$ cat config.mk
export PLATFORM = asap7
export DESIGN_NAME = tmds_decode_multi
export DESIGN_NICKNAME = d
export VERILOG_FILES = /design/src/rtl/tmds_decode_multi.sv
export SDC_FILE = /design/constraint.sdc
export NUM_CORES = 1
export LEC_CHECK = 0
export ABC_CLOCK_PERIOD_IN_PS = 790
export BUFFER_PORTS_ARGS = -buffer_cell BUFx3_ASAP7_75t_R
export CORE_MARGIN = 1
export CORE_UTILIZATION = 35
export CORNER = WC
export CTS_BUF_LIST = BUFx16f_ASAP7_75t_R
export CTS_CLUSTER_SIZE = 30
export DETAILED_ROUTE_END_ITERATION = 7
export PLACE_DENSITY_LB_ADDON = 0.08
export SYNTH_ARGS = -nofsm -noshare
export SYNTH_HDL_FRONTEND = slang
export SYNTH_SLANG_ARGS = --single-unit
export TNS_END_PERCENT = 20
$ cat constraint.sdc
# times in ps, capacitances in fF
create_clock -name clk -period 790 [get_ports clk]
set_input_delay 118.5 -clock clk [delete_from_list [all_inputs] [get_ports clk]]
set_output_delay 118.5 -clock clk [all_outputs]
set_load 5 [all_outputs]
$ cat src/rtl/tmds_decode_multi.sv
`default_nettype none
// ============================================================================
// Module      : tmds_decode_multi
// Description : Multi-channel TMDS/DVI token decoder with per-channel bitslip
//               word-alignment FSM, derived DE and lock status.
// Revision    : 1.0 - initial release
// ============================================================================
module tmds_decode_multi #(
    parameter int NUM_CH       = 3,
    parameter int CTRL_RUN     = 8,
    parameter int SEARCH_LEN   = 2048,
    parameter int SLIP_WAIT    = 16,
    parameter int MAX_DATA_RUN = 4096
) (
    input  logic                 clk,
    input  logic                 rst,
    input  logic [10*NUM_CH-1:0] tmds_in,
    output logic [8*NUM_CH-1:0]  data_out,
    output logic [2*NUM_CH-1:0]  ctrl_out,
    output logic                 de_out,
    output logic [NUM_CH-1:0]    bitslip,
    output logic [NUM_CH-1:0]    ch_locked,
    output logic                 locked,
    output logic                 de_mismatch
);

    localparam int c_RUN_W  = $clog2(CTRL_RUN) + 1;
    localparam int c_WCNT_W = $clog2(SEARCH_LEN) + 1;
    localparam int c_SCNT_W = $clog2(SLIP_WAIT) + 1;
    localparam int c_DCNT_W = $clog2(MAX_DATA_RUN) + 1;

    // Terminal values: a counter sitting at its LAST value plus the word on
    // this edge means the limit has been reached.
    localparam logic [c_RUN_W-1:0]  c_RUN_LAST  = c_RUN_W'(CTRL_RUN - 1);
    localparam logic [c_WCNT_W-1:0] c_WCNT_LAST = c_WCNT_W'(SEARCH_LEN - 1);
    localparam logic [c_SCNT_W-1:0] c_SCNT_LAST = c_SCNT_W'(SLIP_WAIT - 1);
    localparam logic [c_DCNT_W-1:0] c_DCNT_LAST = c_DCNT_W'(MAX_DATA_RUN - 1);

    localparam logic [1:0] c_ST_SEARCH = 2'd0;
    localparam logic [1:0] c_ST_SLIP   = 2'd1;
    localparam logic [1:0] c_ST_LOCKED = 2'd2;

    localparam logic [9:0] c_TOK_C00 = 10'b1101010100;
    localparam logic [9:0] c_TOK_C01 = 10'b0010101011;
    localparam logic [9:0] c_TOK_C10 = 10'b0101010100;
    localparam logic [9:0] c_TOK_C11 = 10'b1010101011;

    logic [NUM_CH-1:0] w_is_ctrl;
    logic              w_all_data;
    logic              w_mixed;

    for (genvar k = 0; k < NUM_CH; k++) begin : g_ch
        logic [9:0]          w_word;
        logic                w_ctrl_tok;
        logic [1:0]          w_ctrl_code;
        logic [7:0]          w_d;
        logic [7:0]          w_data;
        logic [7:0]          r_data;
        logic [1:0]          r_ctrl;
        logic [1:0]          r_state;
        logic [c_RUN_W-1:0]  r_run;
        logic [c_WCNT_W-1:0] r_wcnt;
        logic [c_SCNT_W-1:0] r_scnt;
        logic [c_DCNT_W-1:0] r_dcnt;
        logic                r_bitslip;
        logic                r_locked;

        assign w_word       = tmds_in[10*k +: 10];
        assign w_d          = w_word[9] ? ~w_word[7:0] : w_word[7:0];
        assign w_is_ctrl[k] = w_ctrl_tok;

        // Classify the incoming word as one of the four control tokens or data
        always_comb begin
            w_ctrl_tok  = 1'b1;
            w_ctrl_code = 2'b00;
            case (w_word)
                c_TOK_C00: w_ctrl_code = 2'b00;
                c_TOK_C01: w_ctrl_code = 2'b01;
                c_TOK_C10: w_ctrl_code = 2'b10;
                c_TOK_C11: w_ctrl_code = 2'b11;
                default:   w_ctrl_tok  = 1'b0;
            endcase
        end

        // Undo the transition-minimising stage; bit 8 picks XOR vs XNOR chaining
        always_comb begin
            w_data    = '0;
            w_data[0] = w_d[0];
            for (int i = 1; i < 8; i++) begin
                w_data[i] = w_word[8] ? (w_d[i] ^ w_d[i-1]) : ~(w_d[i] ^ w_d[i-1]);
            end
        end

        // Decoded outputs hold their last value while the other token class is present
        always_ff @(posedge clk) begin
            if (rst) begin
                r_data <= '0;
                r_ctrl <= '0;
            end else if (w_ctrl_tok) begin
                r_ctrl <= w_ctrl_code;
            end else begin
                r_data <= w_data;
            end
        end

        // Word-alignment FSM: hunt for a control run, slip on timeout, drop lock on long data runs.
        // Every increment is guarded by its limit check, so counters never pass their limit.
        always_ff @(posedge clk) begin
            if (rst) begin
                r_state   <= c_ST_SEARCH;
                r_run     <= '0;
                r_wcnt    <= '0;
                r_scnt    <= '0;
                r_dcnt    <= '0;
                r_bitslip <= 1'b0;
                r_locked  <= 1'b0;
            end else begin
                r_bitslip <= 1'b0;
                case (r_state)
                    c_ST_SEARCH: begin
                        if (w_ctrl_tok && (r_run >= c_RUN_LAST)) begin
                            r_state  <= c_ST_LOCKED;
                            r_locked <= 1'b1;
                            r_run    <= '0;
                            r_wcnt   <= '0;
                            r_dcnt   <= '0;
                        end else if (r_wcnt >= c_WCNT_LAST) begin
                            r_state   <= c_ST_SLIP;
                            r_bitslip <= 1'b1;
                            r_run     <= '0;
                            r_wcnt    <= '0;
                            r_scnt    <= '0;
                        end else begin
                            r_wcnt <= r_wcnt + 1'b1;
                            r_run  <= w_ctrl_tok ? r_run + 1'b1 : '0;
                        end
                    end
                    c_ST_SLIP: begin
                        if (r_scnt >= c_SCNT_LAST) begin
                            r_state <= c_ST_SEARCH;
                            r_scnt  <= '0;
                            r_run   <= '0;
                            r_wcnt  <= '0;
                        end else begin
                            r_scnt <= r_scnt + 1'b1;
                        end
                    end
                    c_ST_LOCKED: begin
                        if (!w_ctrl_tok && (r_dcnt >= c_DCNT_LAST)) begin
                            r_state  <= c_ST_SEARCH;
                            r_locked <= 1'b0;
                            r_dcnt   <= '0;
                            r_run    <= '0;
                            r_wcnt   <= '0;
                        end else begin
                            r_dcnt <= w_ctrl_tok ? '0 : r_dcnt + 1'b1;
                        end
                    end
                    default: begin
                        r_state  <= c_ST_SEARCH;
                        r_locked <= 1'b0;
                        r_run    <= '0;
                        r_wcnt   <= '0;
                        r_scnt   <= '0;
                        r_dcnt   <= '0;
                    end
                endcase
            end
        end

        assign data_out[8*k +: 8] = r_data;
        assign ctrl_out[2*k +: 2] = r_ctrl;
        assign bitslip[k]         = r_bitslip;
        assign ch_locked[k]       = r_locked;
    end

    assign locked     = &ch_locked;
    assign w_all_data = ~|w_is_ctrl;
    assign w_mixed    = (|w_is_ctrl) & ~(&w_is_ctrl);

    // DE and class-disagreement flags, both qualified by the lock held before this edge
    always_ff @(posedge clk) begin
        if (rst) begin
            de_out      <= 1'b0;
            de_mismatch <= 1'b0;
        end else begin
            de_out      <= locked & w_all_data;
            de_mismatch <= locked & w_mixed;
        end
    end

endmodule
`default_nettype wire

==> summary.txt, run 1 <==
status - finished clean
Netlist cell types - 40
Sw Ratio - 24.1%
TritonCTS Sinks - 134
first-pass GRT wire length - 3.35 mm
combinational power share - 11.3%
Syn Inst Count - 886
CTS Buf Count - 17
hold buffers post-CTS - 0
Peak Freq - 1710 MHz
largest net degree at the start of global routing - 27
Yosys reg bits - 134
final WL - 2.07 mm
syn_area_per_cell - 0.125 um^2
worst-skew pair later-pin latency - 84 ps
footprint of the multi-input gates - 59.2 um^2
total power draw - 407 uW
WS Path Type - reg -> reg
Worst path top cell family by delay - simple AND/OR/NAND/NOR gates
Setup WS pre-CTS - 179 ps
final setup fails - 0
synthesis-to-finish area growth - 7.79%
Pleak - 1.57 uW
clock tree buffer depth - 2
Psw - 98.1 uW
Req. time, crit path - 861 ps
ant diodes - 0
PwrDens - 3410 nW/um^2
Root Buffer - BUFx16f
CP Cell Sequence - OR4x2 -> OR5x1 -> OR3x1 -> OA31x2 -> OA21x2 -> OA211x2
register area share after synthesis - 35.3%
type of element launching the critical path - flop
Internal Pwr Total - 307 uW
setup_tns - 0 ps
synthesized cell area - 111 um^2
CTS tree - done
CTS clk-pin slew, worst paths - 16 ps
syn nets - 918
Core Util, Final - 38.4%
Setup crit end kind - flop
core area - 311 um^2
Hold Vio Cnt, Final - 0
total vias in the final route - 7337
Slew Limit Fails - 0
slack of the critical path - 205 ps
skew final - 7.14 ps
Worst Max-Slew Pin Slew - 224 ps
WHS - 78.0 ps
DRC Markers - 0
ranking of synthesized cells by area - DFFHQNx1, BUFx2, OA211x2
fraction of layout cells with a size suffix above 1 - 34.3%
post_cts resized - 0
DR iter-0 viols - 160
Total GRT Usage - 6.55%
Worst Hold Class - reg -> reg
Post-synth ARST share - 0%
Storage cell area - 39.1 um^2
Post-DRT Antenna Nets - 0
max_cap viols - 0
crit path DAT - 656 ps
grt ovf - 0
Max VDD drop - 1780 uV
DR pass1 iterations - 3
slowest cell delay on critical path - 105 ps
YS warnings - 1
Synth top area share - 35.3%
time the worst path needs with I/O delays and setup - 585 ps
share of power burned in registers - 41.7%
Period Utilization, post-route - 74.0%
initial core utilization - 35.6%
vias in the first global route - 6992
Crit Path Max Fanout - 20
FP Rows - 65
routability congestion estimate - 0.540
nets@finish - 910
clock network power share - 47.0%
Synth Flop Type - DFFHQNx1
CP bufs+invs - 0
Die X - 19.8 um
Slew headroom - 30.1%
Die Y - 19.8 um
H-tree depth - 4
slowest CP cell - DFFHQNx1
Die ar. - 391 um^2
I/O Pins - 71
post-CTS setup buffer count - 0
port bufs - 70
Via density - 7.19
Filler cells - 1473
unrepaired setup endpoints after global routing - no
largest area contributor in the netlist - DFFHQNx1
HPWL after detailed placement - 1.51 mm
wire per inst - 2.03 um
-- registers in the layout (all words and copies together) (netlist names), 6 cells and up --
signal        flops
g_ch.r_state      6
g_ch.r_wcnt      33
g_ch.r_data      24
g_ch.r_run        9
g_ch.r_scnt      12
g_ch.r_ctrl       6
g_ch.r_dcnt      36
-- cell type report --
class	count	area share [%]
clock buffer	17	4.57
clock inverter	14	0.770
inverter	101	3.72
multi-input combinational	550	49.6
sequential	134	32.8
tap	130	3.18
timing repair buffer	74	5.38
-- power groups by stage --
stage	Clock, uW	Combinational (uW)	Sequential, uW
2_1_floorplan	0	39.5	173
3_3_place_gp	0	46.2	173
3_5_place_dp	0	46.3	174
4_1_cts	194	46.5	170
5_1_grt	201	48.3	170
6_report	191	46.2	170
-- path summary, 6_finish.rpt --
kind,cells after the start,endpoint,slack [ps],from
max,6,g_ch[0].r_wcnt[1],205,g_ch[0].r_dcnt[0]
min,1,g_ch[0].r_wcnt[6],78,g_ch[0].r_wcnt[6]
max reg2reg,6,g_ch[0].r_wcnt[1],205,g_ch[0].r_dcnt[0]
min reg2reg,1,g_ch[0].r_wcnt[6],78,g_ch[0].r_wcnt[6]
-- cell usage in the layout (no fill, tap or decap), types with 4 or more instances in the layout --
master,synthesis,routed
AND2x2,38,38
AND3x1,31,31
AND4x1,10,10
AND5x1,4,4
AO21x1,48,48
AO32x1,12,12
AOI211x1,6,6
AOI21x1,11,11
BUFx16f,0,17
BUFx2,91,4
BUFx3,6,70
DFFHQNx1,134,134
INVx1,101,102
INVx2,0,8
NAND2x1,46,46
NAND3x1,4,4
NOR2x1,32,32
NOR3x1,8,8
OA211x2,54,54
OA21x2,25,25
OAI21x1,45,45
OR2x2,24,24
OR3x1,48,48
OR4x1,28,28
OR4x2,4,4
OR5x1,8,8
XNOR2x2,25,25
XOR2x2,20,20
-- per-stage QoR --
stage | std cells | area, um^2
2_1_floorplan | 886 | 111
3_3_place_gp | 989 | 113
3_5_place_dp | 989 | 113
4_1_cts | 1020 | 119
5_1_grt | 1020 | 119
6_report | 1020 | 119
-- layer usage --
metal | wire length, um | global-route usage [%] | share of wire (%) | vias to the layer above
M7 | 0 | 0 | 0 | -
M1 | - | - | - | 2992
M5 | 26 | 1.38 | 1.3 | 0
M3 | 953 | 12.3 | 46 | 293
M6 | 0 | 0 | 0 | 0
M2 | 920 | 15.6 | 44 | 4029
M4 | 167 | 2.62 | 8.1 | 23
-- kinds of logic after synthesis --
group / count (synthesis) / share of synthesized area (%)
AO/OA/AOI/OAI: 218 / 22.5
XOR/XNOR: 45 / 6.52
AND/OR/NAND/NOR: 287 / 24.4
buffers and inverters: 202 / 11.2
flip-flops: 134 / 35.3
-- synthesized netlist by cell type, types with 6 or more instances --
| cell type | number |
|---|---|
| OR5x1 | 8 |
| AOI211x1 | 6 |
| INVx1 | 101 |
| AOI21x1 | 11 |
| DFFHQNx1 | 134 |
| NOR3x1 | 8 |
| OR3x1 | 48 |
| XOR2x2 | 20 |
| XNOR2x2 | 25 |
| OR4x1 | 28 |
| BUFx2 | 91 |
| NOR2x1 | 32 |
| BUFx3 | 6 |
| AO21x1 | 48 |
| OR2x2 | 24 |
| OAI21x1 | 45 |
| AND2x2 | 38 |
| AND4x1 | 10 |
| AO32x1 | 12 |
| OA211x2 | 54 |
| NAND2x1 | 46 |
| OA21x2 | 25 |
| AND3x1 | 31 |
Note: power is estimated with default switching activity, not from simulation.
==> inputs of run 2 (changes only) <==
--- a/config.mk
+++ b/config.mk
@@ -5,7 +5,7 @@
 export SDC_FILE = /design/constraint.sdc
 export NUM_CORES = 1
 export LEC_CHECK = 0
-export ABC_CLOCK_PERIOD_IN_PS = 790
+export ABC_CLOCK_PERIOD_IN_PS = 550
 export BUFFER_PORTS_ARGS = -buffer_cell BUFx3_ASAP7_75t_R
 export CORE_MARGIN = 1
 export CORE_UTILIZATION = 35
==> constraint.sdc (replaced) <==
# times in ps, capacitances in fF
create_clock -name clk -period 550 [get_ports clk]
set_input_delay 82.5 -clock clk [delete_from_list [all_inputs] [get_ports clk]]
set_output_delay 82.5 -clock clk [all_outputs]
set_load 5 [all_outputs]
==> run 2 against run 1 <==
Net effect: global-route usage grew 0.13 points; sequential power is 43% higher; via count is 0.35% higher; routed wire length is 0.73% higher; critical path depth rose by 1; cell count is 2.8% higher; utilization is 0.73 points higher; non-clock buffer count is 28 higher; total power is 45% higher; setup slack lost 180 ps; critical path type unchanged; largest power group unchanged.
==> summary.txt, run 2 (same netlist as run 1, synthesis figures left out) <==
status - finished clean
Top reg by flops - g_ch.r_dcnt
wire per inst - 1.99 um
nets@finish - 938
final setup fails - 0
Die ar. - 391 um^2
final WL - 2.08 mm
WHS - 26.6 ps
max_cap viols - 0
Pleak - 1.63 uW
Req. time, crit path - 610 ps
unrepaired setup endpoints after global routing - no
Via density - 7.02
leading cell type in the layout, fill and taps excluded - DFFHQNx1
PwrDens - 4860 nW/um^2
hold buffers post-CTS - 0
ant diodes - 0
Worst Reg-to-Reg Cells - 7
skew final - 8.20 ps
Hold Vio Cnt, Final - 0
Filler cells - 1454
Crit Path Max Fanout - 12
reg2reg setup slack - 29 ps
Slew headroom - 39.4%
Root Buffer - BUFx16f
Layout Cells excl Fill - 1049
crit path DAT - 582 ps
Setup crit end kind - flop
H-tree depth - 4
CTS clk-pin slew, worst paths - 17 ps
largest net degree at the start of global routing - 47
Core Util, Final - 39.1%
most frequent cells in the layout - DFFHQNx1, INVx1, BUFx3
routability congestion estimate - 0.546
core area - 311 um^2
Post-DRT Antenna Nets - 0
I/O Pins - 71
placed cells - 1017
Worst Hold Class - in -> reg
DR iter-0 viols - 158
HPWL after detailed placement - 1.55 mm
max reg flops - 36
first-pass GRT wire length - 3.40 mm
WS Path Type - reg -> reg
r2r endpoint - g_ch[0].r_wcnt[3]
Total GRT Usage - 6.68%
CTS tree - done
vias in the first global route - 7250
type of element launching the critical path - flop
Storage cell area - 39.1 um^2
total vias in the final route - 7363
CTS Buf Count - 17
Die X - 19.8 um
worst hold stages - 2
fraction of layout cells with a size suffix above 1 - 36.6%
total power draw - 591 uW
hold_sp - rst
DRC Markers - 0
post_cts resized - 0
Max VDD drop - 2580 uV
time the worst path needs with I/O delays and setup - 521 ps
clock tree buffer depth - 2
grt ovf - 0
WHS Endpoint - g_ch[1].r_state[0]
DR pass1 iterations - 4
reg2reg start - g_ch[0].r_dcnt[2]
TritonCTS Sinks - 134
worst-skew pair later-pin latency - 85 ps
footprint of the multi-input gates - 59.2 um^2
Die Y - 19.8 um
Period Utilization, post-route - 94.8%
setup_tns - 0 ps
initial core utilization - 35.6%
Slew Limit Fails - 0
FP Rows - 65
Peak Freq - 1920 MHz
port bufs - 70
synthesis-to-finish area growth - 9.85%
Worst Max-Slew Pin Slew - 194 ps
biggest regs - g_ch.r_dcnt x36, g_ch.r_wcnt x33, g_ch.r_data x24
post-CTS setup buffer count - 0
-- run 2: cell count changes in the layout (fill, tap and decap cells not counted) --
cell   delta
BUFx2    +24
BUFx3     +4
INVx1     -2
INVx3     +2
INVx6     +1
-- run 2: where the power goes --
part           switching (uW)  total [uW]  internal, uW
clock                     108         281           173
combinational            32.4        66.1          32.6
sequential               4.76         243           238
total                     145         591           443
-- run 2: how the worst max path moves through the flow --
| stage | endpoint | cells after the start | from |
|---|---|---|---|
| 2_1_floorplan | g_ch[0].r_wcnt[7] | 8 | g_ch[0].r_dcnt[0] |
| 3_3_place_gp | g_ch[0].r_wcnt[5] | 7 | g_ch[0].r_dcnt[2] |
| 3_5_place_dp | g_ch[0].r_wcnt[3] | 7 | g_ch[0].r_dcnt[2] |
| 4_1_cts | g_ch[0].r_wcnt[3] | 7 | g_ch[0].r_dcnt[2] |
| 5_1_grt | g_ch[0].r_wcnt[1] | 7 | g_ch[0].r_dcnt[7] |
| 6_report | g_ch[0].r_wcnt[3] | 7 | g_ch[0].r_dcnt[2] |
-- run 2: worst max-delay path, stage by stage, from the launching register on --
cell and delay (ps):
DFFHQNx1 90, OR4x2 77, OR5x1 78, OR3x1 52
OA31x2 64, BUFx2 63, OAI21x1 27, OA211x2 42
-- run 2: area by class of cell --
| class | count | share of cell area, % |
|---|---|---|
| Inverter | 101 | 3.65 |
| Sequential cell | 134 | 32.2 |
| Multi-Input combinational cell | 550 | 48.7 |
| Clock inverter | 15 | 0.900 |
| Clock buffer | 17 | 4.49 |
| Tap cell | 130 | 3.12 |
| Timing Repair Buffer | 102 | 7.01 |
-- run 2: through the flow --
stage	area, um^2	worst slack [ps]
6_report	122	28.8
5_1_grt	122	12.4
4_1_cts	122	26.2
3_5_place_dp	115	27.6
3_3_place_gp	115	34.9
2_1_floorplan	111	9.27
-- run 2: per-layer routing --
layer  wire (um)  GRT usage (%)
M2           889           14.9
M3          1010           13.3
M4           153           2.89
M5            29           1.49
M6             0              0
M7             0              0
==> inputs of run 3 (changes only) <==
--- a/config.mk
+++ b/config.mk
@@ -8,7 +8,7 @@
 export ABC_CLOCK_PERIOD_IN_PS = 550
 export BUFFER_PORTS_ARGS = -buffer_cell BUFx3_ASAP7_75t_R
 export CORE_MARGIN = 1
-export CORE_UTILIZATION = 35
+export CORE_UTILIZATION = 55
 export CORNER = WC
 export CTS_BUF_LIST = BUFx16f_ASAP7_75t_R
 export CTS_CLUSTER_SIZE = 30
==> run 3 against run 2 <==
Net effect: combinational power about the same; first-iteration DRC count up 19%; utilization rose by 21 points; sequential share of layout area increased by 0.34 points; global-route usage up 2.4 points; clock skew up 2.5 ps; count of clock-buffer cells in the layout unchanged; clock power decreased by 3%; fmax down 2.8%; critical path depth is the same; critical endpoint unchanged; largest power group unchanged; highest routed layer unchanged.
==> summary.txt, run 3 (same netlist as run 1, synthesis figures left out) <==
Die ar. - 262 um^2
Sw Ratio - 23.8%
Critical Path Source - g_ch[0].r_dcnt[2]
Slew headroom - 37.5%
slowest cell delay on critical path - 92 ps
type of element launching the critical path - flop
Core Util, Final - 60.5%
Storage cell area - 39.1 um^2
PwrDens - 4840 nW/um^2
footprint of the multi-input gates - 59.2 um^2
leading cell type in the layout, fill and taps excluded - DFFHQNx1
Post-DRT Antenna Nets - 0
Placed Area - 114 um^2
I/O Pins - 71
WHS - 36.0 ps
Filler cells - 986
final WL - 1.95 mm
Period Utilization, post-route - 97.5%
worst-skew pair later-pin latency - 85 ps
slowest CP cell - DFFHQNx1
clock network power share - 46.9%
Peak Freq - 1860 MHz
total vias in the final route - 7534
Total GRT Usage - 9.08%
Req. time, crit path - 607 ps
WS Path Type - reg -> reg
reg2reg start - g_ch[0].r_dcnt[2]
port bufs - 70
worst hold stages - 2
Die Y - 16.2 um
fraction of layout cells with a size suffix above 1 - 35.9%
combinational power share - 11.3%
unrepaired setup endpoints after global routing - no
vias in the first global route - 7098
CTS Buf Count - 17
skew final - 10.7 ps
Worst Hold Class - in -> reg
FP Rows - 52
synthesis-to-finish area growth - 8.69%
Root Buffer - BUFx16f
hold buffers post-CTS - 0
Die X - 16.2 um
ant diodes - 0
HPWL after detailed placement - 1.42 mm
DR iter-0 viols - 188
final setup fails - 0
H-tree depth - 4
post_cts resized - 0
Worst Reg-to-Reg Cells - 7
crit path DAT - 593 ps
reg2reg setup slack - 14 ps
DRC Markers - 0
Crit Path Max Fanout - 12
grt ovf - 0
Hold Vio Cnt, Final - 0
time the worst path needs with I/O delays and setup - 536 ps
Psw - 139 uW
DR pass1 iterations - 4
biggest regs - g_ch.r_dcnt x36, g_ch.r_wcnt x33, g_ch.r_data x24
core area - 199 um^2
post-CTS setup buffer count - 0
clock tree buffer depth - 2
hold_sp - rst
WHS Endpoint - g_ch[1].r_state[0]
Internal Pwr Total - 442 uW
Slew Limit Fails - 0
largest net degree at the start of global routing - 47
Setup crit end kind - flop
CTS clk-pin slew, worst paths - 16 ps
Design Area, Final - 120 um^2
r2r endpoint - g_ch[0].r_wcnt[3]
routability congestion estimate - 0.545
Worst Max-Slew Pin Slew - 200 ps
status - finished clean
initial core utilization - 55.7%
max_cap viols - 0
max reg flops - 36
nets@finish - 934
TritonCTS Sinks - 134
Top reg by flops - g_ch.r_dcnt
setup_tns - 0 ps
Pleak - 1.62 uW
share of power burned in registers - 41.8%
Max VDD drop - 2870 uV
CTS tree - done
most frequent cells in the layout - DFFHQNx1, INVx1, BUFx3
CP Cell Sequence - OR4x2 -> OR5x1 -> OR3x1 -> OA31x2 -> BUFx2 -> OAI21x1 -> OA211x2
first-pass GRT wire length - 3.19 mm
Via density - 7.40
wire per inst - 1.91 um
-- run 3: cell types whose count changed in the layout (fill, tap and decap cells not counted), sizes merged --
cell / change
BUF: -4
INV: -1
-- run 3: area by class of cell --
class | instances | share of cell area [%]
clock buffers | 17 | 4.54
clock inverters | 14 | 0.740
multi-input cells | 550 | 49.2
flip-flops and latches | 134 | 32.5
well taps | 104 | 2.52
inverters | 101 | 3.69
repair buffers | 98 | 6.82
-- run 3: through the flow --
step / worst slack [ps] / instances / total power (uW)
after CTS: 20.9 / 1018 / 585
after global placement: 35.4 / 987 / 314
after global routing: 3.80 / 1018 / 596
final: 13.7 / 1018 / 582
after detailed placement: 21.9 / 987 / 315
after floorplan: 9.27 / 886 / 304
-- run 3: worst max-delay path by stage --
stage	endpoint	slack, ps
final	g_ch[0].r_wcnt[3]	14
after global routing	g_ch[0].r_wcnt[3]	4
after CTS	g_ch[0].r_wcnt[3]	21
after detailed placement	g_ch[0].r_wcnt[3]	22
after global placement	g_ch[0].r_wcnt[3]	35
after floorplan	g_ch[0].r_wcnt[7]	9
-- run 3: power groups by stage --
stage          logic (uW)  registers (uW)  clock network, uW
6_report             65.9             243                273
3_5_place_dp         65.9             249                  0
5_1_grt              68.8             243                284
3_3_place_gp         65.4             249                  0
4_1_cts              66.2             243                275
2_1_floorplan        56.2             248                  0
-- run 3: metal layers --
layer / up-vias / track usage, % / wire, um
M7: - / 0 / 0
M6: 0 / 0 / 0
M5: 0 / 2.08 / 26
M4: 31 / 3.57 / 167
M3: 348 / 17.7 / 943
M2: 4115 / 21.0 / 811
M1: 3040 / - / -
-- run 3: critical path: cells and delay by family, from the launching register on --
| family | cells | cell delay (ps) |
|---|---|---|
| and+or+nand+nor | 3 | 213 |
| AOI/OAI and AO/OA | 3 | 133 |
| DFF | 1 | 92 |
| buffers and inverters | 1 | 66 |
